[src/rtl/robo_seguidor_param.sv]
// Wall-following controller with debounced sensors, rotation timeout and back-up recovery.
// Sensor to state latency: a raw change stable before edge k moves the state at edge k+2+DEBOUNCE_CYCLES.
// No backpressure: Moore outputs decoded from the state register; TRAVADO is left only by reset.

// Per-sensor input conditioning: 2-flop synchroniser followed by a stability filter.
module robo_seguidor_param_debounce #(
  parameter int CYCLES = 3
) (
  input  logic clock,
  input  logic reset,
  input  logic raw_i,
  output logic filt_o
);

  localparam int CW = $clog2(CYCLES) + 1;
  localparam logic [CW-1:0] CNT_LAST = CW'(CYCLES - 1);

  logic          sync1_q;
  logic          sync2_q;
  logic          filt_q;
  logic          filt_d;
  logic [CW-1:0] cnt_q;
  logic [CW-1:0] cnt_d;

  // Count consecutive cycles the synchronised value disagrees with the filtered one.
  always_comb begin
    filt_d = filt_q;
    cnt_d  = '0;
    if (sync2_q != filt_q) begin
      if (cnt_q == CNT_LAST) begin
        filt_d = sync2_q;
        cnt_d  = '0;
      end else begin
        cnt_d = cnt_q + CW'(1);
      end
    end
  end

  // Synchroniser and filter registers.
  always_ff @(posedge clock) begin
    if (reset) begin
      sync1_q <= 1'b0;
      sync2_q <= 1'b0;
      filt_q  <= 1'b0;
      cnt_q   <= '0;
    end else begin
      sync1_q <= raw_i;
      sync2_q <= sync1_q;
      filt_q  <= filt_d;
      cnt_q   <= cnt_d;
    end
  end

  assign filt_o = filt_q;

endmodule

module robo_seguidor_param #(
  parameter int DEBOUNCE_CYCLES = 3,
  parameter int ROT_TIMEOUT     = 16,
  parameter int BACK_CYCLES     = 4,
  parameter int MAX_RETRIES     = 3,
  parameter int SIDE            = 0
) (
  input  logic       clock,
  input  logic       reset,
  input  logic       enable,
  input  logic       head,
  input  logic       side,
  output logic       avancar,
  output logic       girar,
  output logic       girar_dir,
  output logic       recuar,
  output logic       travado,
  output logic [2:0] estado_out
);

  localparam logic [2:0] PARADO       = 3'b000;
  localparam logic [2:0] PROCURANDO   = 3'b001;
  localparam logic [2:0] ROTACIONANDO = 3'b010;
  localparam logic [2:0] ACOMPANHANDO = 3'b011;
  localparam logic [2:0] RECUANDO     = 3'b100;
  localparam logic [2:0] TRAVADO      = 3'b101;

  localparam int RW = $clog2(ROT_TIMEOUT) + 1;
  localparam int BW = $clog2(BACK_CYCLES) + 1;
  localparam int TW = $clog2(MAX_RETRIES) + 1;

  localparam logic [RW-1:0] ROT_LAST  = RW'(ROT_TIMEOUT - 1);
  localparam logic [RW-1:0] ROT_MAX   = RW'(ROT_TIMEOUT);
  localparam logic [BW-1:0] BACK_LAST = BW'(BACK_CYCLES - 1);
  localparam logic [BW-1:0] BACK_MAX  = BW'(BACK_CYCLES);
  localparam logic [TW-1:0] RETRY_MAX = TW'(MAX_RETRIES);

  // Rotation always turns away from the followed wall.
  localparam logic SIDE_BIT = (SIDE != 0);

  logic          head_f;
  logic          side_f;
  logic [2:0]    state_q;
  logic [2:0]    state_d;
  logic [RW-1:0] rot_cnt_q;
  logic [RW-1:0] rot_cnt_d;
  logic [BW-1:0] back_cnt_q;
  logic [BW-1:0] back_cnt_d;
  logic [TW-1:0] retries_q;
  logic [TW-1:0] retries_d;
  logic          enter_rot;
  logic          enter_rec;

  robo_seguidor_param_debounce #(.CYCLES(DEBOUNCE_CYCLES)) u_deb_head (
    .clock  (clock),
    .reset  (reset),
    .raw_i  (head),
    .filt_o (head_f)
  );

  robo_seguidor_param_debounce #(.CYCLES(DEBOUNCE_CYCLES)) u_deb_side (
    .clock  (clock),
    .reset  (reset),
    .raw_i  (side),
    .filt_o (side_f)
  );

  // Next-state rules: stop request beats everything except the latched stuck state.
  always_comb begin
    state_d = state_q;
    if (!enable && state_q != TRAVADO) begin
      state_d = PARADO;
    end else begin
      case (state_q)
        PARADO: begin
          state_d = PROCURANDO;
        end
        PROCURANDO: begin
          if (head_f) begin
            state_d = ROTACIONANDO;
          end else if (side_f) begin
            state_d = ACOMPANHANDO;
          end
        end
        ROTACIONANDO: begin
          // Finding the wall again takes precedence over giving up on the rotation.
          if (!head_f && side_f) begin
            state_d = ACOMPANHANDO;
          end else if (rot_cnt_q == ROT_LAST) begin
            state_d = RECUANDO;
          end
        end
        ACOMPANHANDO: begin
          if (!side_f) begin
            state_d = PROCURANDO;
          end else if (head_f) begin
            state_d = ROTACIONANDO;
          end
        end
        RECUANDO: begin
          // Sensors are deliberately ignored while backing up.
          if (back_cnt_q == BACK_LAST) begin
            state_d = (retries_q == RETRY_MAX) ? TRAVADO : ROTACIONANDO;
          end
        end
        TRAVADO: begin
          state_d = TRAVADO;
        end
        default: begin
          state_d = PARADO;
        end
      endcase
    end
  end

  assign enter_rot = (state_d == ROTACIONANDO) && (state_q != ROTACIONANDO);
  assign enter_rec = (state_d == RECUANDO) && (state_q != RECUANDO);

  // Counter updates: clear on state entry, saturate instead of wrapping.
  always_comb begin
    rot_cnt_d  = rot_cnt_q;
    back_cnt_d = back_cnt_q;
    retries_d  = retries_q;

    if (enter_rot) begin
      rot_cnt_d = '0;
    end else if (state_q == ROTACIONANDO && rot_cnt_q != ROT_MAX) begin
      rot_cnt_d = rot_cnt_q + RW'(1);
    end

    if (enter_rec) begin
      back_cnt_d = '0;
    end else if (state_q == RECUANDO && back_cnt_q != BACK_MAX) begin
      back_cnt_d = back_cnt_q + BW'(1);
    end

    // Reaching the wall or being stopped forgives earlier back-ups.
    if (state_d == ACOMPANHANDO || state_d == PARADO) begin
      retries_d = '0;
    end else if (enter_rec && retries_q != RETRY_MAX) begin
      retries_d = retries_q + TW'(1);
    end
  end

  // State and counter registers.
  always_ff @(posedge clock) begin
    if (reset) begin
      state_q    <= PARADO;
      rot_cnt_q  <= '0;
      back_cnt_q <= '0;
      retries_q  <= '0;
    end else begin
      state_q    <= state_d;
      rot_cnt_q  <= rot_cnt_d;
      back_cnt_q <= back_cnt_d;
      retries_q  <= retries_d;
    end
  end

  // Moore output decode from the state register only.
  always_comb begin
    avancar = 1'b0;
    girar   = 1'b0;
    recuar  = 1'b0;
    travado = 1'b0;
    case (state_q)
      PROCURANDO:   avancar = 1'b1;
      ROTACIONANDO: girar   = 1'b1;
      ACOMPANHANDO: avancar = 1'b1;
      RECUANDO:     recuar  = 1'b1;
      TRAVADO:      travado = 1'b1;
      default: begin
        avancar = 1'b0;
      end
    endcase
  end

  assign girar_dir  = ~SIDE_BIT;
  assign estado_out = state_q;

endmodule

[config.mk]
export PLATFORM = ihp-sg13g2
export DESIGN_NAME = robo_seguidor_param
export DESIGN_NICKNAME = d
export VERILOG_FILES = /design/src/rtl/robo_seguidor_param.sv
export SDC_FILE = /design/constraint.sdc
export NUM_CORES = 1
export LEC_CHECK = 0
export BUFFER_PORTS_ARGS = -buffer_cell sg13g2_buf_2
export CORE_ASPECT_RATIO = 0.9
export CORE_UTILIZATION = 25
export DETAILED_ROUTE_END_ITERATION = 16
export GPL_TIMING_DRIVEN = 1
export RECOVER_POWER = 25
export SYNTH_ARGS = -nofsm -noshare
export SYNTH_HDL_FRONTEND = slang
export SYNTH_SLANG_ARGS = --single-unit
[constraint.sdc]
create_clock -name clock -period 1.17 [get_ports clock]
set_input_delay 0.0585 -clock clock [delete_from_list [all_inputs] [get_ports clock]]
set_output_delay 0.0585 -clock clock [all_outputs]
set_load 0.005 [all_outputs]
[ihp-sg13g2_excerpts/config.mk]
# Some lines of ihp-sg13g2/config.mk
# The design's config.mk overrides what is set with ?=.
export DONT_USE_CELLS += \
sg13g2_lgcp_1 \
sg13g2_sighold \
sg13g2_slgcp_1 \
sg13g2_dfrbp_2
export MIN_ROUTING_LAYER    ?= Metal2
export MAX_ROUTING_LAYER    ?= Metal5
[ihp-sg13g2_excerpts/tech.lef]
# Some lines of ihp-sg13g2/lef/sg13g2_tech.lef
LAYER Metal1
  TYPE ROUTING ;
  DIRECTION HORIZONTAL ;
  PITCH 0.42 ;
  WIDTH 0.16 ;
END Metal1
LAYER Metal2
  TYPE ROUTING ;
  DIRECTION VERTICAL ;
  PITCH 0.48 ;
  WIDTH 0.20 ;
END Metal2
LAYER Metal3
  TYPE ROUTING ;
  DIRECTION HORIZONTAL ;
  PITCH 0.42 ;
  WIDTH 0.20 ;
END Metal3
LAYER Metal4
  TYPE ROUTING ;
  DIRECTION VERTICAL ;
  PITCH 0.48 ;
  WIDTH 0.20 ;
END Metal4
LAYER Metal5
  TYPE ROUTING ;
  DIRECTION HORIZONTAL ;
  PITCH 0.42 ;
  WIDTH 0.20 ;
END Metal5
# Some lines of ihp-sg13g2/lef/sg13g2_stdcell.lef
SITE CoreSite
  CLASS CORE ;
  SIZE 0.48 BY 3.78 ;
END CoreSite
[ihp-sg13g2_excerpts/setRC.tcl]
# Some lines of ihp-sg13g2/setRC.tcl
# Resistance in kohm and capacitance in pF, per um of wire. Final timing uses extracted values instead.
set_layer_rc -layer Metal2 -resistance 2.53519E-03 -capacitance 1.69121E-04
set_layer_rc -layer Metal3 -resistance 1.54329E-03 -capacitance 1.82832E-04
set_layer_rc -layer Metal4 -resistance 6.31424E-04 -capacitance 1.66454E-04
set_layer_rc -layer Metal5 -resistance 6.84051E-04 -capacitance 8.57431E-05
set_wire_rc -signal -resistance 2.07259E-03 -capacitance 1.73072E-04
set_wire_rc -clock -resistance 2.48603E-03 -capacitance 1.44812E-04
[ihp-sg13g2_excerpts/cells.lib]
/* Excerpt of the cell library that the flow read, with its values unchanged. Cells: for some kinds
   of gate, the type with the most total area after synthesis of run 1. Some cells of the worst
   setup path after synthesis of run 1 are included. Some of that path's arcs have their delay
   table, with only the index points near the path's slews and loads. Everything else is left out.
   */
/* ihp-sg13g2/lib/sg13g2_stdcell_typ_1p20V_25C.lib */
library (sg13g2_stdcell_typ_1p20V_25C) {
  delay_model : table_lookup;
  capacitive_load_unit (1,pf);
  leakage_power_unit : "1pW";
  time_unit : "1ns";
  voltage_unit : "1V";
  nom_temperature : 25;
  nom_voltage : 1.2;
  operating_conditions (sg13g2_stdcell_typ_1p20V_25C) {
    process : 1;
    temperature : 25;
    voltage : 1.2;
  }
  lu_table_template (TIMING_DELAY_7x7ds1) {
    variable_1 : input_net_transition;
    variable_2 : total_output_net_capacitance;
  }
  cell (sg13g2_a21oi_1) {
    area : 9.072;
    cell_leakage_power : 114.477;
    pin (Y) {
      direction : "output";
      function : "!((A1*A2)+B1)";
      max_capacitance : 0.3;
    }
    pin (A1) {
      direction : "input";
      capacitance : 0.00301392;
      rise_capacitance : 0.00298592;
      fall_capacitance : 0.00304192;
    }
    pin (A2) {
      direction : "input";
      capacitance : 0.00304949;
      rise_capacitance : 0.00309582;
      fall_capacitance : 0.00300316;
    }
    pin (B1) {
      direction : "input";
      capacitance : 0.00287829;
      rise_capacitance : 0.0029488;
      fall_capacitance : 0.00280779;
    }
  }
  cell (sg13g2_and2_1) {
    area : 9.072;
    pin (X) {
      direction : "output";
      function : "(A*B)";
      max_capacitance : 0.3;
      timing () {
        related_pin : "B";
        timing_sense : positive_unate;
        timing_type : combinational;
        cell_rise (TIMING_DELAY_7x7ds1) {
          index_1 ("0.0186, 0.0966, 0.174");
          index_2 ("0.001, 0.0234");
          values ( \
            "0.0708644, 0.139707", \
            "0.101782, 0.171414", \
            "0.12286, 0.19369" \
          );
        }
      }
    }
    pin (A) {
      direction : "input";
      capacitance : 0.00254256;
      rise_capacitance : 0.00254437;
      fall_capacitance : 0.00254074;
    }
    pin (B) {
      direction : "input";
      capacitance : 0.00253612;
      rise_capacitance : 0.0025895;
      fall_capacitance : 0.00248274;
    }
  }
  cell (sg13g2_buf_8) {
    area : 23.5872;
    pin (X) {
      direction : "output";
      function : "A";
      max_capacitance : 2.4;
      timing () {
        related_pin : "A";
        timing_sense : positive_unate;
        timing_type : combinational;
        cell_rise (TIMING_DELAY_7x7ds1) {
          index_1 ("0.0186, 0.0966");
          index_2 ("0.001, 0.1872");
          values ( \
            "0.0558704, 0.128711", \
            "0.0936785, 0.167695" \
          );
        }
      }
    }
    pin (A) {
      direction : "input";
      capacitance : 0.00856578;
      rise_capacitance : 0.00870885;
      fall_capacitance : 0.00842272;
    }
  }
  cell (sg13g2_dfrbpq_1) {
    area : 48.9888;
    cell_leakage_power : 510.516;
    pin (Q) {
      direction : "output";
      function : "IQ";
      max_capacitance : 0.3;
      timing () {
        related_pin : "CLK";
        timing_sense : non_unate;
        timing_type : rising_edge;
        cell_rise (TIMING_DELAY_7x7ds1) {
          index_1 ("0.0186, 0.0966, 0.174");
          index_2 ("0.001, 0.0234, 0.039, 0.0648");
          values ( \
            "0.156312, 0.221556, 0.264872, 0.336742", \
            "0.193883, 0.259702, 0.303134, 0.374646", \
            "0.219552, 0.28525, 0.328671, 0.400172" \
          );
        }
      }
    }
    pin (CLK) {
      direction : "input";
      capacitance : 0.00276968;
      rise_capacitance : 0.00296935;
      fall_capacitance : 0.00253673;
    }
    pin (D) {
      direction : "input";
      capacitance : 0.00141962;
      rise_capacitance : 0.00140953;
      fall_capacitance : 0.00142972;
    }
    pin (RESET_B) {
      direction : "input";
      capacitance : 0.00508666;
      rise_capacitance : 0.00509659;
      fall_capacitance : 0.00507838;
    }
    ff (IQ,IQN) {
      clear : "RESET_B'";
      clocked_on : "CLK";
      next_state : "D";
    }
  }
  cell (sg13g2_nand3_1) {
    area : 9.072;
    cell_leakage_power : 87.1848;
    pin (Y) {
      direction : "output";
      function : "!(A*B*C)";
      max_capacitance : 0.3;
    }
    pin (A) {
      direction : "input";
      capacitance : 0.00287977;
      rise_capacitance : 0.00291574;
      fall_capacitance : 0.0028438;
    }
    pin (B) {
      direction : "input";
      capacitance : 0.00300949;
      rise_capacitance : 0.00311491;
      fall_capacitance : 0.00290407;
    }
    pin (C) {
      direction : "input";
      capacitance : 0.00297917;
      rise_capacitance : 0.00310025;
      fall_capacitance : 0.00285809;
    }
  }
  cell (sg13g2_nor2b_1) {
    area : 9.072;
    cell_leakage_power : 130.258;
    pin (Y) {
      direction : "output";
      function : "!(A+!B_N)";
      max_capacitance : 0.3;
    }
    pin (A) {
      direction : "input";
      capacitance : 0.00292348;
      rise_capacitance : 0.00299738;
      fall_capacitance : 0.00284958;
    }
    pin (B_N) {
      direction : "input";
      capacitance : 0.00226593;
      rise_capacitance : 0.00229613;
      fall_capacitance : 0.00223574;
    }
  }
  cell (sg13g2_nor2b_2) {
    area : 12.7008;
    pin (Y) {
      direction : "output";
      function : "!(A+!B_N)";
      max_capacitance : 0.6;
      timing () {
        related_pin : "B_N";
        timing_sense : positive_unate;
        timing_type : combinational;
        cell_rise (TIMING_DELAY_7x7ds1) {
          index_1 ("0.0966, 0.174");
          index_2 ("0.001, 0.0468, 0.078");
          values ( \
            "0.116584, 0.252127, 0.34221", \
            "0.14183, 0.278166, 0.368214" \
          );
        }
      }
    }
    pin (A) {
      direction : "input";
      capacitance : 0.00567165;
      rise_capacitance : 0.00582798;
      fall_capacitance : 0.00551533;
    }
    pin (B_N) {
      direction : "input";
      capacitance : 0.00268047;
      rise_capacitance : 0.00272502;
      fall_capacitance : 0.00263592;
    }
  }
  cell (sg13g2_xor2_1) {
    area : 14.5152;
    cell_leakage_power : 184.817;
    pin (X) {
      direction : "output";
      function : "(A^B)";
      max_capacitance : 0.3;
    }
    pin (A) {
      direction : "input";
      capacitance : 0.00574527;
      rise_capacitance : 0.00581365;
      fall_capacitance : 0.00567688;
    }
    pin (B) {
      direction : "input";
      capacitance : 0.00513561;
      rise_capacitance : 0.00521677;
      fall_capacitance : 0.00505445;
    }
  }
}
======== Word-level counts from Yosys, hierarchy flattened ========
Cells that the tools add are included.
operators by class
  add/sub/neg operators ................... 5
  eq/ne operators ......................... 21
  mux-type cells .......................... 14
  bitwise logic cells ..................... 2
  reductions and logical operators ........ 20
operators with widths
  operator                                                                 number
  3-bit 2-to-1 mux                                                         9
  3-bit by 2-bit equality test with 1-bit output, second input constant    8
  3-bit case mux with 6 select lines                                       1
  3-bit by 1-bit adder with 3-bit output, second input constant            4
  3-bit equality test, second input constant                               3
  3-bit inequality test, second input constant                             3
  2-bit OR reduction                                                       4
  1-bit logical AND                                                        7
  3-bit logical NOT                                                        2
  3-bit by 2-bit inequality test with 1-bit output, second input constant  2
  3-bit OR reduction                                                       2
  5-bit by 1-bit adder with 5-bit output, second input constant            1
  5-bit by 4-bit equality test with 1-bit output, second input constant    1
  5-bit inequality test, second input constant                             1
  1-bit 2-to-1 mux                                                         4
  2-bit AND reduction                                                      2
  3-bit by 1-bit equality test with 1-bit output, second input constant    1
  1-bit logical NOT                                                        2
  1-bit inequality test                                                    2
  1-bit NOT                                                                2
  1-bit logical OR                                                         1
storage, ports and cells
  register bits ........................... 26
  bits of input ports ..................... 5
  output and inout bits ................... 8
  logic and storage cells ................. 74

======== Longest topological paths before layout ========
Gate-level depths: netlist of run 1.
  depth in word-level cells ............... 8
  depth in mapped cells ................... 6
  depth with buffers taken out ............ 5

======== Hierarchy ========
Synthesis of run 1 repeated with hierarchy kept, for this count alone.
unflattened totals
  cell total of the unflattened synthesis .. 151
  area, all modules ....................... 2,541.9 um^2
modules (own cells, without submodules)
  module                        times used  cells an instance  area an instance (um^2)  seq. area each (um^2)
  robo_seguidor_param           1           105                1,602.0                  685.8
  robo_seguidor_param_debounce  2           23                 469.9                    293.9

======== Worst setup path after synthesis of run 1 ========
No wires, ideal clock.
  kind .................................... register to register
  start point ............................. reg state_q[2], in the netlist estado_out[2]
  end point ............................... reg retries_q[0]
  setup time .............................. 0.138 ns
  arrival time ............................ 0.946 ns
  data required time ...................... 1.032 ns
  path slack .............................. 0.086 ns
  cell stages (with the launch flop) ...... 7
  path buffers ............................ 1
  period minus slack after synthesis ...... 1.084 ns
  path through ............................ dfrbpq_1 nor2b_2 and2_1 buf_8 a22oi_1 a21o_1 a221oi_1
between the ends
  cells in the longest elaborated chain, start to end .. 7
  elaborated cells on any way between the ends .. 25
  those cells by class .................... eq/ne (9); mux (9); reduce/logical (7)
ends and longest elaborated chain
  what                                                                      line           text
  start: declaration                                                        100            logic [2:0] state_q;
  start signal: assignment                                                  210            state_q <= state_d;
  3-bit 2-to-1 mux (on tied branches)                                       153, 138, 146
  3-bit 2-to-1 mux (on tied branches)                                       151, 136, 144
  3-bit case mux with 6 select lines                                        131            case (state_q)
  3-bit 2-to-1 mux                                                          128            if (!enable && state_q != TRAVADO) begin
  3-bit by 2-bit equality test with 1-bit output (tied with other cells)    195            if (state_d == ACOMPANHANDO || state_d == PARADO) begin
  1-bit logical OR / 1-bit logical AND (equally long branches)              195, 174
  2-bit OR reduction (no line) / 1-bit logical AND (equally long branches)  --
  end signal: assignment                                                    213            retries_q <= retries_d;
  end: declaration                                                          106            logic [TW-1:0] retries_q;
Parallel ways exist; a longest one is shown, timed or not.
A chain may end at the register's enable or synchronous reset.

======== Worst setup path in the final report of run 1 ========
  start point ............................. reg rot_cnt_q[3]
  end point ............................... reg rot_cnt_q[4]
between the ends
  cells in the longest elaborated chain, start to end .. 8
  elaborated cells on any way between the ends .. 11
  those cells by class .................... add/sub (1); eq/ne (3); mux (4); reduce/logical (3)
ends and longest elaborated chain
  what                                            line  text
  start: declaration                              102   logic [RW-1:0] rot_cnt_q;
  start signal: assignment                        211   rot_cnt_q <= rot_cnt_d;
  5-bit by 4-bit equality test with 1-bit output  146   end else if (rot_cnt_q == ROT_LAST) begin
  3-bit 2-to-1 mux                                146
  3-bit 2-to-1 mux                                144   if (!head_f && side_f) begin
  3-bit case mux with 6 select lines              131
  3-bit 2-to-1 mux                                128
  3-bit by 2-bit equality test with 1-bit output  173   assign enter_rot = (state_d == ROTACIONANDO) && (state_q != ROTACIONANDO);
  1-bit logical AND                               173
  2-bit OR reduction (no line)                    --
Parallel ways exist; a longest one is shown, timed or not.

======== Use of the excerpt's cells after synthesis of run 1 ========
instances and area
  cell type                      number  area (um^2)
  dfrbpq_1                       26      1,273.7
  nand3_1                        13      117.9
  nor2b_1                        13      117.9
  a21oi_1                        10      90.7
  xor2_1                         6       87.1
  and2_1                         8       72.6
  buf_8                          1       23.6
  nor2b_2                        1       12.7
  types not in the excerpt (22)  77      765.6
  total                          155     2,561.9

======== Worst setup path after synthesis of run 1, arc by arc ========
No wires, ideal clock.
launch
  kind .................................... register to register
  clock arrival at the launching flip-flop .. 0.0000 ns
arcs
  cell type  timing arc  transitions   input slew (ns)  load (pF)  arc delay (ns)  arrival at the output (ns)
  dfrbpq_1   CLK to Q    rise to rise  0.0000           0.0339     0.2415          0.2415
  nor2b_2    B_N to Y    rise to rise  0.1450           0.0090     0.1561          0.3976
  and2_1     B to X      rise to rise  0.0684           0.0087     0.1145          0.5121
  buf_8      A to X      rise to rise  0.0496           0.0200     0.0784          0.5905
  a22oi_1    A1 to Y     rise to fall  0.0249           0.0086     0.0797          0.6702
  a21o_1     A1 to X     fall to fall  0.0940           0.0117     0.1517          0.8219
  a221oi_1   B2 to Y     fall to rise  0.0528           0.0014     0.1237          0.9456
at the end point
  arrival time ............................ 0.9456 ns
  data required time ...................... 1.0317 ns
  path slack .............................. 0.0862 ns

==> out/results.ini, run 1 <==
[sta]
max_freq_mhz = 891
slew_headroom_pct = 91.4
final.period_utilization_pct = 95.9
rsz0062_at_grt = true
clock_skew_ns = 0.00254
final-setup-viol-count = 0
period_needed_ns = 1.12
fin_tns_setup_ns = 0
drv_fanout = 0
worst_slew_pin_slew_ns = 0.216
finalHoldViolCount = 0
drv_slew = 0

[setup_path]
cp_top_family = compound AO/OA/AOI/OAI gates
worst_path_largest_cell_delay_ns = 0.22
endpoint_kind = flop
crit_path_top_delay_cell = dfrbpq_1
critical_path_class = flop to flop
timing.rr.end = rot_cnt_q[4]
path_buf_inv = 0
critical_path.cell_chain = nor2b_1, nand3_1, a22oi_1, a21oi_2, a221oi_1
cp.required_ns = 1.22
path_max_fanout = 5
r2r-start = rot_cnt_q[3]
r2r_slack_ns = 0.05
reg2reg_depth = 5
start_kind = flop
cp.arrival_ns = 1.17

[cts]
tritoncts = built
clock_sinks = 26
htreeDepth = 2
cts.clk_slew.worst_paths_ns = 0.05
cts_buffers = 5
cts_root_buf = buf_4
clock_path_buffers = 2
insertion_delay_ns = 0.20

[yosys]
avgSynthCellArea_um2 = 16.5
synth_cell_type_count = 30
synthCells = 155
netlist_area_um2 = 2560
yosys_warnings = 1
yosysSeqAreaShare_pct = 49.7
ys_ff_latch = 26

[place]
port_buffers = 11
hpwl_um = 3160
gp_congestion = 0.451

[finish]
final_util_pct = 30.4
n_fill_cell = 691
n_antenna_cell = 0
final_common_cell = tiehi
drive_above_1_share_pct = 15.2
final_cell_mix = tiehi (27), dfrbpq_1 (22), nand3_1 (13), nand2_1 (13)
regArea_um2 = 1280
final_nets = 216
syn2layout_area_growth_pct = 19.0
multiInputGateArea_um2 = 1210

[power_and_ir_drop]
power.total_mw = 1.62
power_per_cell_area_nw_per_um2 = 533
p_leak_nw = 442
ir_worst_vdd_uv = 5310

[floorplan]
dieArea_um2 = 18600
die_x_um = 142
core_um2 = 10000
die_h_um = 131
tap_cells = 0
ios = 13
rows = 25
initial_utilization_pct = 25.6

[grt]
grt.total_usage_pct = 3.02
grt_max_degree = 9
grt-ovfl-total = 0
grt_pass1_wl_um = 6480
antenna_found_initial = 0
first_global_vias = 1153

[worst_hold_path]
hold_class = input pin to flop
whs_endpoint = u_deb_side.filt_o
whs_path_depth = 2
hold_start = reset

[routing]
drc_errors = 0
drtPass1Iterations = 4
viasPerCell = 5.50
route.vias.total = 1160
ant_nets = 0
routedWlPerCell_um = 19.5
drtIter0Drc = 64
finalWirelength_um = 4120

[flow_run]
drv_cap = 0

[run_status]
status = complete, no violations

-- per-layer routing --
layer   track usage (%)  part of all wire (%)  vias to the layer above  wire (µm)
Metal2             7.19                    54                      493       2220
Metal5                0                     0                        -          0
Metal3             5.10                    44                       19       1820
Metal4                0                   2.0                        0         84
Metal1                -                     -                      648          -
-- worst max path at each step --
| stage | depth (start not counted) | slack, ns | end | start |
|---|---|---|---|---|
| finish | 5 | 0.05 | rot_cnt_q[4] | rot_cnt_q[3] |
| global route | 5 | -0.03 | retries_q[0] | retries_q[2] |
| CTS | 5 | 0.04 | retries_q[0] | estado_out[0] |
| detailed placement | 5 | 0.009 | retries_q[0] | estado_out[0] |
| global placement | 5 | 0.03 | retries_q[0] | estado_out[0] |
| floorplan | 6 | 0.09 | retries_q[0] | estado_out[2] |
-- cell usage after synthesis --
library cell | instances | area (µm²)
xor2_1 | 6 | 87.1
nor4_2 | 1 | 21.8
a22oi_1 | 2 | 21.7
a21oi_1 | 10 | 90.7
and2_1 | 8 | 72.6
or3_1 | 2 | 25.4
nor3_2 | 1 | 16.3
nor2_1 | 7 | 50.8
o21ai_1 | 5 | 45.4
and4_1 | 2 | 29.0
inv_1 | 7 | 38.1
nand2b_1 | 5 | 45.4
buf_1 | 2 | 14.5
nand3b_1 | 2 | 25.4
mux2_2 | 1 | 20.0
a21o_1 | 5 | 63.5
nand4_1 | 5 | 54.4
buf_8 | 1 | 23.6
buf_4 | 1 | 14.5
dfrbpq_1 | 26 | 1270
and3_1 | 3 | 38.1
tiehi | 1 | 7.26
xnor2_1 | 1 | 14.5
nand3_1 | 13 | 118
nand2_1 | 14 | 102
nor3_1 | 5 | 45.4
a221oi_1 | 4 | 58.1
nor2b_2 | 1 | 12.7
or4_1 | 1 | 14.5
nor2b_1 | 13 | 118
-- metrics by stage --
stage / std cells / setup slack [ns] / hold slack [ns] / cell area (µm²)
5_1_grt: 211 / -0.0330 / 0.0545 / 3050
2_1_floorplan: 181 / 0.0862 / 0.117 / 2750
6_report: 211 / 0.0479 / 0.0529 / 3050
3_3_place_gp: 200 / 0.0332 / 0.212 / 2890
4_1_cts: 207 / 0.0401 / 0.00190 / 2970
3_5_place_dp: 200 / 0.00884 / 0.213 / 2890
-- area by class of cell --
type / count / share of cell area (%)
Clock buffer: 5 / 2.38
Clock inverter: 2 / 0.357
Inverter: 7 / 1.25
Multi-Input combinational cell: 117 / 39.6
Sequential cell: 26 / 42.0
Tie cell: 27 / 6.43
Timing Repair Buffer: 27 / 7.98
-- registers in the layout (all words and copies together) (netlist names) --
register,flops
u_deb_side.filt_o,1
u_deb_head.sync1_q,1
u_deb_side.cnt_q,3
u_deb_head.cnt_q,3
retries_q,3
back_cnt_q,3
u_deb_head.filt_o,1
estado_out,3
u_deb_side.sync1_q,1
u_deb_side.sync2_q,1
rot_cnt_q,5
u_deb_head.sync2_q,1
-- report_power, final --
part	internal, mW	switching [mW]
combinational	0.0215	0.0315
clock	0.163	0.195
sequential	1.21	0.00423
-- cells by family (layout without fill, tap and decap cells) --
family | after synthesis | after routing | synth area share, %
DFF | 26 | 26 | 49.7
and+or+nand+nor | 83 | 83 | 30.8
muxes | 1 | 1 | 0.779
buffers and inverters | 11 | 41 | 3.54
xor gates and xnor gates | 7 | 7 | 3.97
other | 1 | 27 | 0.283
AOI/OAI and AO/OA | 26 | 26 | 10.9
-- what timing repair did --
action,4_1_cts,5_1_grt
setup buffers,0,2
resized for setup,1,9
setup endpoints to repair,1,7
endpoints found under the hold margin,0,2
pin swaps,0,7
hold buffers,0,2
Note: power is estimated with default switching activity, not from simulation.
==> run 2: changes to the inputs <==
- CORE_ASPECT_RATIO: 0.9 -> 1.4
==> run 2 against run 1 <==
  * Register-to-register slack gained 0.05 ns
  * Via count is 1.6% higher
  * Power is 0.47% lower
  * Sequential cell count is the same
  * Non-clock buffer count up 2
  * Worst hold slack is essentially flat
  * Clock power decreased by 1%
  * Critical endpoint is now retries_q[2]
  * Setup slack improved by 0.046 ns
  * Largest power group unchanged
==> out/results.ini, run 2 (synthesized netlist as in run 1, its figures left out) <==
[run_status]
status = complete, no violations

[sta]
final.period_utilization_pct = 91.9  ; -4.0 points
fin_tns_setup_ns = 0  ; unchanged
max_freq_mhz = 930  ; +4.3%
drv_fanout = 0  ; unchanged
period_needed_ns = 1.08  ; -0.0463 ns
clock_skew_ns = 0.00372  ; +0.00119 ns
worst_slew_pin_slew_ns = 0.199  ; -0.0171 ns
drv_slew = 0  ; unchanged
slew_headroom_pct = 92.1  ; +0.68 points
final-setup-viol-count = 0  ; unchanged
finalHoldViolCount = 0  ; unchanged
layout_setup_ws_ns = 0.0943  ; +0.0463 ns
rsz0062_at_grt = true

[routing]
routedWlPerCell_um = 18.5  ; -5.2%
finalWirelength_um = 3940  ; -4.3%
ant_nets = 0  ; unchanged
viasPerCell = 5.53  ; +0.60%
route.vias.total = 1178  ; +1.6%
drtPass1Iterations = 4  ; unchanged
drtIter0Drc = 68  ; +6.3%
drc_errors = 0  ; unchanged

[finish]
final_cell_mix = tiehi (27), dfrbpq_1 (21), buf_1 (16), nand2_1 (14), nand3_1 (13)
drive_above_1_share_pct = 13.6  ; -1.6 points
design_area_um2 = 3050  ; +0.18%
n_antenna_cell = 0  ; unchanged
top_register = rot_cnt_q
largest_reg_flops = 5  ; unchanged
n_fill_cell = 680  ; -1.6%
final_common_cell = tiehi
syn2layout_area_growth_pct = 19.2
final_nets = 218  ; +0.93%

[cts]
clock_sinks = 26  ; unchanged
cts_root_buf = buf_4
htreeDepth = 2  ; unchanged
tritoncts = built
cts_buffers = 5  ; unchanged
insertion_delay_ns = 0.19  ; about the same
clock_path_buffers = 2  ; unchanged
cts.clk_slew.worst_paths_ns = 0.05  ; about the same

[floorplan]
die_x_um = 121  ; -15%
initial_utilization_pct = 25.7  ; +0.18 points
die_h_um = 155  ; +18%
ios = 13  ; unchanged
dieArea_um2 = 18700  ; +0.49%
rows = 31  ; +24%
core_um2 = 9960  ; -0.69%
tap_cells = 0  ; unchanged

[setup_path]
endpoint_kind = flop
critical_path_class = flop to flop
cp.arrival_ns = 1.13  ; -0.04 ns
path_max_fanout = 5  ; unchanged
cp.required_ns = 1.22  ; about the same
timing.rr.end = retries_q[2]
r2r_slack_ns = 0.09  ; +0.05 ns
reg2reg_depth = 6  ; +1
start_kind = flop
r2r-start = rot_cnt_q[3]

[grt]
grt.total_usage_pct = 3.08  ; +0.052 points
antenna_found_initial = 0  ; unchanged
grt_pass1_wl_um = 6340  ; -2.2%
grt-ovfl-total = 0  ; unchanged
first_global_vias = 1070  ; -7.2%
grt_max_degree = 9  ; unchanged

[power_and_ir_drop]
power_per_cell_area_nw_per_um2 = 529  ; -0.65%
ir_worst_vdd_uv = 3270  ; -38%
p_leak_nw = 438  ; -0.95%

[worst_hold_path]
whs_endpoint = rot_cnt_q[4]
hold_class = input pin to flop
hold_start = reset
whs_path_depth = 2  ; unchanged

[place]
place_ws_ns = 0.0441  ; +0.0352 ns
hpwl_um = 3120  ; -1.1%
port_buffers = 11  ; unchanged
place_area_um2 = 2910  ; +0.69%
gp_congestion = 0.455  ; +0.73%

[flow_run]
drv_cap = 0  ; unchanged

## run 2: what timing repair did
item	in CTS	in global routing
setup buffers	0	1
setup endpoints to repair	0	12
resized for setup	0	9
hold buffers	0	2
endpoints found under the hold margin	0	2
## run 2: critical path, cell delays in order (launching register included)
cell      delay (ns)
dfrbpq_1        0.18
nor2b_1         0.14
buf_1           0.11
and3_1          0.17
and2_1          0.14
nor4_2          0.07
a221oi_1        0.13
## run 2: how the worst max path moves through the flow
stage	from	end	slack (ns)	cells past startpoint
6_report	rot_cnt_q[3]	retries_q[2]	0.09	6
5_1_grt	rot_cnt_q[1]	rot_cnt_q[4]	-0.01	5
4_1_cts	estado_out[0]	rot_cnt_q[4]	0.02	5
3_5_place_dp	estado_out[0]	rot_cnt_q[4]	0.04	5
3_3_place_gp	estado_out[0]	rot_cnt_q[4]	0.06	5
2_1_floorplan	estado_out[2]	retries_q[0]	0.09	6
## run 2: through the flow
step	hold WS [ns]	power [mW]	utilization [%]	cells
4_1_cts	0.00147	1.63	30.0	210
6_report	0.0528	1.62	30.7	213
3_5_place_dp	0.213	1.27	29.2	203
3_3_place_gp	0.213	1.27	29.2	203
2_1_floorplan	0.117	1.26	-	181
5_1_grt	0.0543	1.67	30.7	213
## run 2: cell type report
type                            count  area (µm²)  share of cell area, %
Multi-Input combinational cell    117        1200                   39.5
Clock inverter                      2        10.9                  0.357
Inverter                            7        38.1                   1.25
Timing Repair Buffer               29         249                   8.14
Sequential cell                    26        1280                   42.0
Tie cell                           27         196                   6.42
Clock buffer                        5        72.6                   2.38
## run 2: where the power goes
group	internal [mW]	switching, mW
sequential	1.21	0.00471
clock	0.163	0.190
combinational	0.0206	0.0291
total	1.39	0.224
## run 2: routing by layer
layer | track usage (%) | wire, µm | share of wire (%)
Metal5 | 0 | 0 | 0
Metal4 | 0.124 | 115 | 2.9
Metal3 | 4.66 | 1670 | 42
Metal2 | 7.86 | 2160 | 55
==> run 3: changes to the inputs <==
- PLACE_DENSITY: default -> 0.45
==> run 3 against run 2 <==
  * Non-clock buffer count is 5 higher
  * Maximum frequency is 0.56% lower
  * First-iteration DRC count is 57% lower
  * Clock power hardly changed
  * Global-route usage is 0.30 points higher
  * Critical path type unchanged
  * Largest power group unchanged
==> out/results.ini, run 3 (synthesized netlist as in run 1, its figures left out) <==
[routing]
drtPass1Iterations = 4  ; unchanged
routedWlPerCell_um = 19.5  ; +5.2%
drc_errors = 0  ; unchanged
viasPerCell = 5.36  ; -3.1%
route.vias.total = 1168  ; -0.85%
ant_nets = 0  ; unchanged
drtIter0Drc = 29  ; -57%
finalWirelength_um = 4250  ; +7.7%

[finish]
drive_above_1_share_pct = 13.8  ; +0.15 points
syn2layout_area_growth_pct = 20.5
final_cells = 218  ; +2.3%
n_antenna_cell = 0  ; unchanged
n_fill_cell = 696  ; +2.4%
final_cell_mix = tiehi (27), dfrbpq_1 (22), buf_1 (17), buf_2 (15), nand2_1 (14)
largest_reg_flops = 5  ; unchanged
final_nets = 223  ; +2.3%
top_register = rot_cnt_q
final_common_cell = tiehi

[grt]
antenna_found_initial = 0  ; unchanged
first_global_vias = 1172  ; +9.5%
grt_pass1_wl_um = 6900  ; +9.0%
grt_max_degree = 9  ; unchanged
grt.total_usage_pct = 3.38  ; +0.30 points
grt-ovfl-total = 0  ; unchanged

[place]
hpwl_um = 3350  ; +7.3%
dp.cells = 206  ; +1.5%
port_buffers = 11  ; unchanged
gp_congestion = 0.447  ; -1.7%

[setup_path]
timing.rr.end = retries_q[0]
start_kind = flop
endpoint_kind = flop
critical_path.cell_chain = and2_1, and4_1, buf_1, nand4_1, nand3_1, a221oi_1
r2r-start = rot_cnt_q[1]
path_max_fanout = 5  ; unchanged
worst_path_largest_cell_delay_ns = 0.24  ; +0.06 ns
cp.arrival_ns = 1.15  ; +0.02 ns
crit_path_top_delay_cell = and4_1
reg2reg_depth = 6  ; unchanged
r2r_slack_ns = 0.09  ; about the same
cp.required_ns = 1.24  ; +0.02 ns
crit_start = rot_cnt_q[1]
critical_path_class = flop to flop

[floorplan]
ios = 13  ; unchanged
dieArea_um2 = 18700  ; unchanged
initial_utilization_pct = 25.7  ; unchanged
rows = 31  ; unchanged
tap_cells = 0  ; unchanged
die_x_um = 121  ; unchanged
die_h_um = 155  ; unchanged
core_um2 = 9960  ; unchanged

[sta]
worst_slew_pin_slew_ns = 0.182  ; -0.0167 ns
drv_slew = 0  ; unchanged
period_needed_ns = 1.08  ; +0.00607 ns
rsz0062_at_grt = false
finalHoldViolCount = 0  ; unchanged
max_freq_mhz = 924  ; -0.56%
whs_ns = 0.0211  ; -0.0318 ns
final-setup-viol-count = 0  ; unchanged
clock_skew_ns = 0.00409  ; +0.000363 ns
slew_headroom_pct = 92.7  ; +0.67 points
drv_fanout = 0  ; unchanged
final.period_utilization_pct = 92.5  ; +0.52 points
fin_tns_setup_ns = 0  ; unchanged

[worst_hold_path]
whs_path_depth = 2  ; unchanged
whs_endpoint = u_deb_side.sync1_q
hold_class = input pin to flop
hold_start = reset

[run_status]
status = complete, no violations

[cts]
insertion_delay_ns = 0.19  ; about the same
clock_sinks = 26  ; unchanged
cts.clk_slew.worst_paths_ns = 0.05  ; about the same
tritoncts = built
clock_path_buffers = 2  ; unchanged
htreeDepth = 2  ; unchanged
cts_buffers = 5  ; unchanged
cts_root_buf = buf_4

[power_and_ir_drop]
p_leak_nw = 432  ; -1.2%
seq_power_share_pct = 74.8  ; -0.3 points
clockPowerShare_pct = 21.9  ; about the same
p_sw_mw = 0.226  ; +1.2%
combPwrFrac_pct = 3.4  ; +0.3 points
power_per_cell_area_nw_per_um2 = 525  ; -0.77%
intPower_mw = 1.39  ; +0.14%
p_sw_share_pct = 14.0  ; +0.13 points
ir_worst_vdd_uv = 2820  ; -14%

[flow_run]
drv_cap = 0  ; unchanged

==> run 3: worst max path at each step <==
stage	to	slack, ns	cells past startpoint
final	retries_q[0]	0.09	6
after global routing	retries_q[1]	0.002	5
after CTS	retries_q[2]	0.05	6
after detailed placement	retries_q[2]	0.07	6
after global placement	rot_cnt_q[3]	0.07	7
after floorplan	retries_q[0]	0.09	6
==> run 3: power groups by stage <==
stage | logic (mW) | clock network (mW) | registers [mW]
6_report | 0.0546 | 0.355 | 1.21
5_1_grt | 0.0623 | 0.416 | 1.21
4_1_cts | 0.0485 | 0.387 | 1.21
3_5_place_dp | 0.0484 | 0 | 1.23
3_3_place_gp | 0.0488 | 0 | 1.23
2_1_floorplan | 0.0291 | 0 | 1.23
==> run 3: cell type report <==
cell class / instances / area [µm²] / share of cell area [%]
Inverter: 7 / 38.1 / 1.23
Timing Repair Buffer: 34 / 292 / 9.47
Sequential cell: 26 / 1280 / 41.5
Multi-Input combinational cell: 117 / 1200 / 38.7
Clock buffer: 5 / 72.6 / 2.35
Tie cell: 27 / 196 / 6.35
Clock inverter: 2 / 10.9 / 0.353
==> run 3: worst max-delay path, delay by kind of cell (launching register included) <==
kind	cells	cell delay, ns
flip-flops	1	0.22
AND/OR/NAND/NOR	4	0.57
buffers and inverters	1	0.12
AO/OA/AOI/OAI	1	0.04
==> run 3: metrics by stage <==
step | utilization (%) | power (mW) | setup WS, ns | area (µm²)
2_1_floorplan | - | 1.26 | 0.0862 | 2750
3_3_place_gp | 29.4 | 1.28 | 0.0692 | 2930
3_5_place_dp | 29.4 | 1.28 | 0.0729 | 2930
4_1_cts | 30.3 | 1.64 | 0.0532 | 3010
5_1_grt | 31.0 | 1.69 | 0.00169 | 3090
6_report | 31.0 | 1.62 | 0.0882 | 3090
==> run 3: repair_timing <==
action,in CTS,in global routing
hold endpoints to repair,0,2
gates resized for setup,0,9
setup buffers,0,3
endpoints found under the setup margin,0,8
hold buffers,0,2
==> run 3: layer usage <==
| layer | GRT usage (%) | share of wire (%) | routed length [µm] | up-vias |
|---|---|---|---|---|
| Metal4 | 0 | 2.3 | 96 | 0 |
| Metal1 | - | - | - | 662 |
| Metal2 | 9.25 | 58 | 2470 | 494 |
| Metal5 | 0 | 0 | 0 | - |
| Metal3 | 4.74 | 40 | 1680 | 12 |
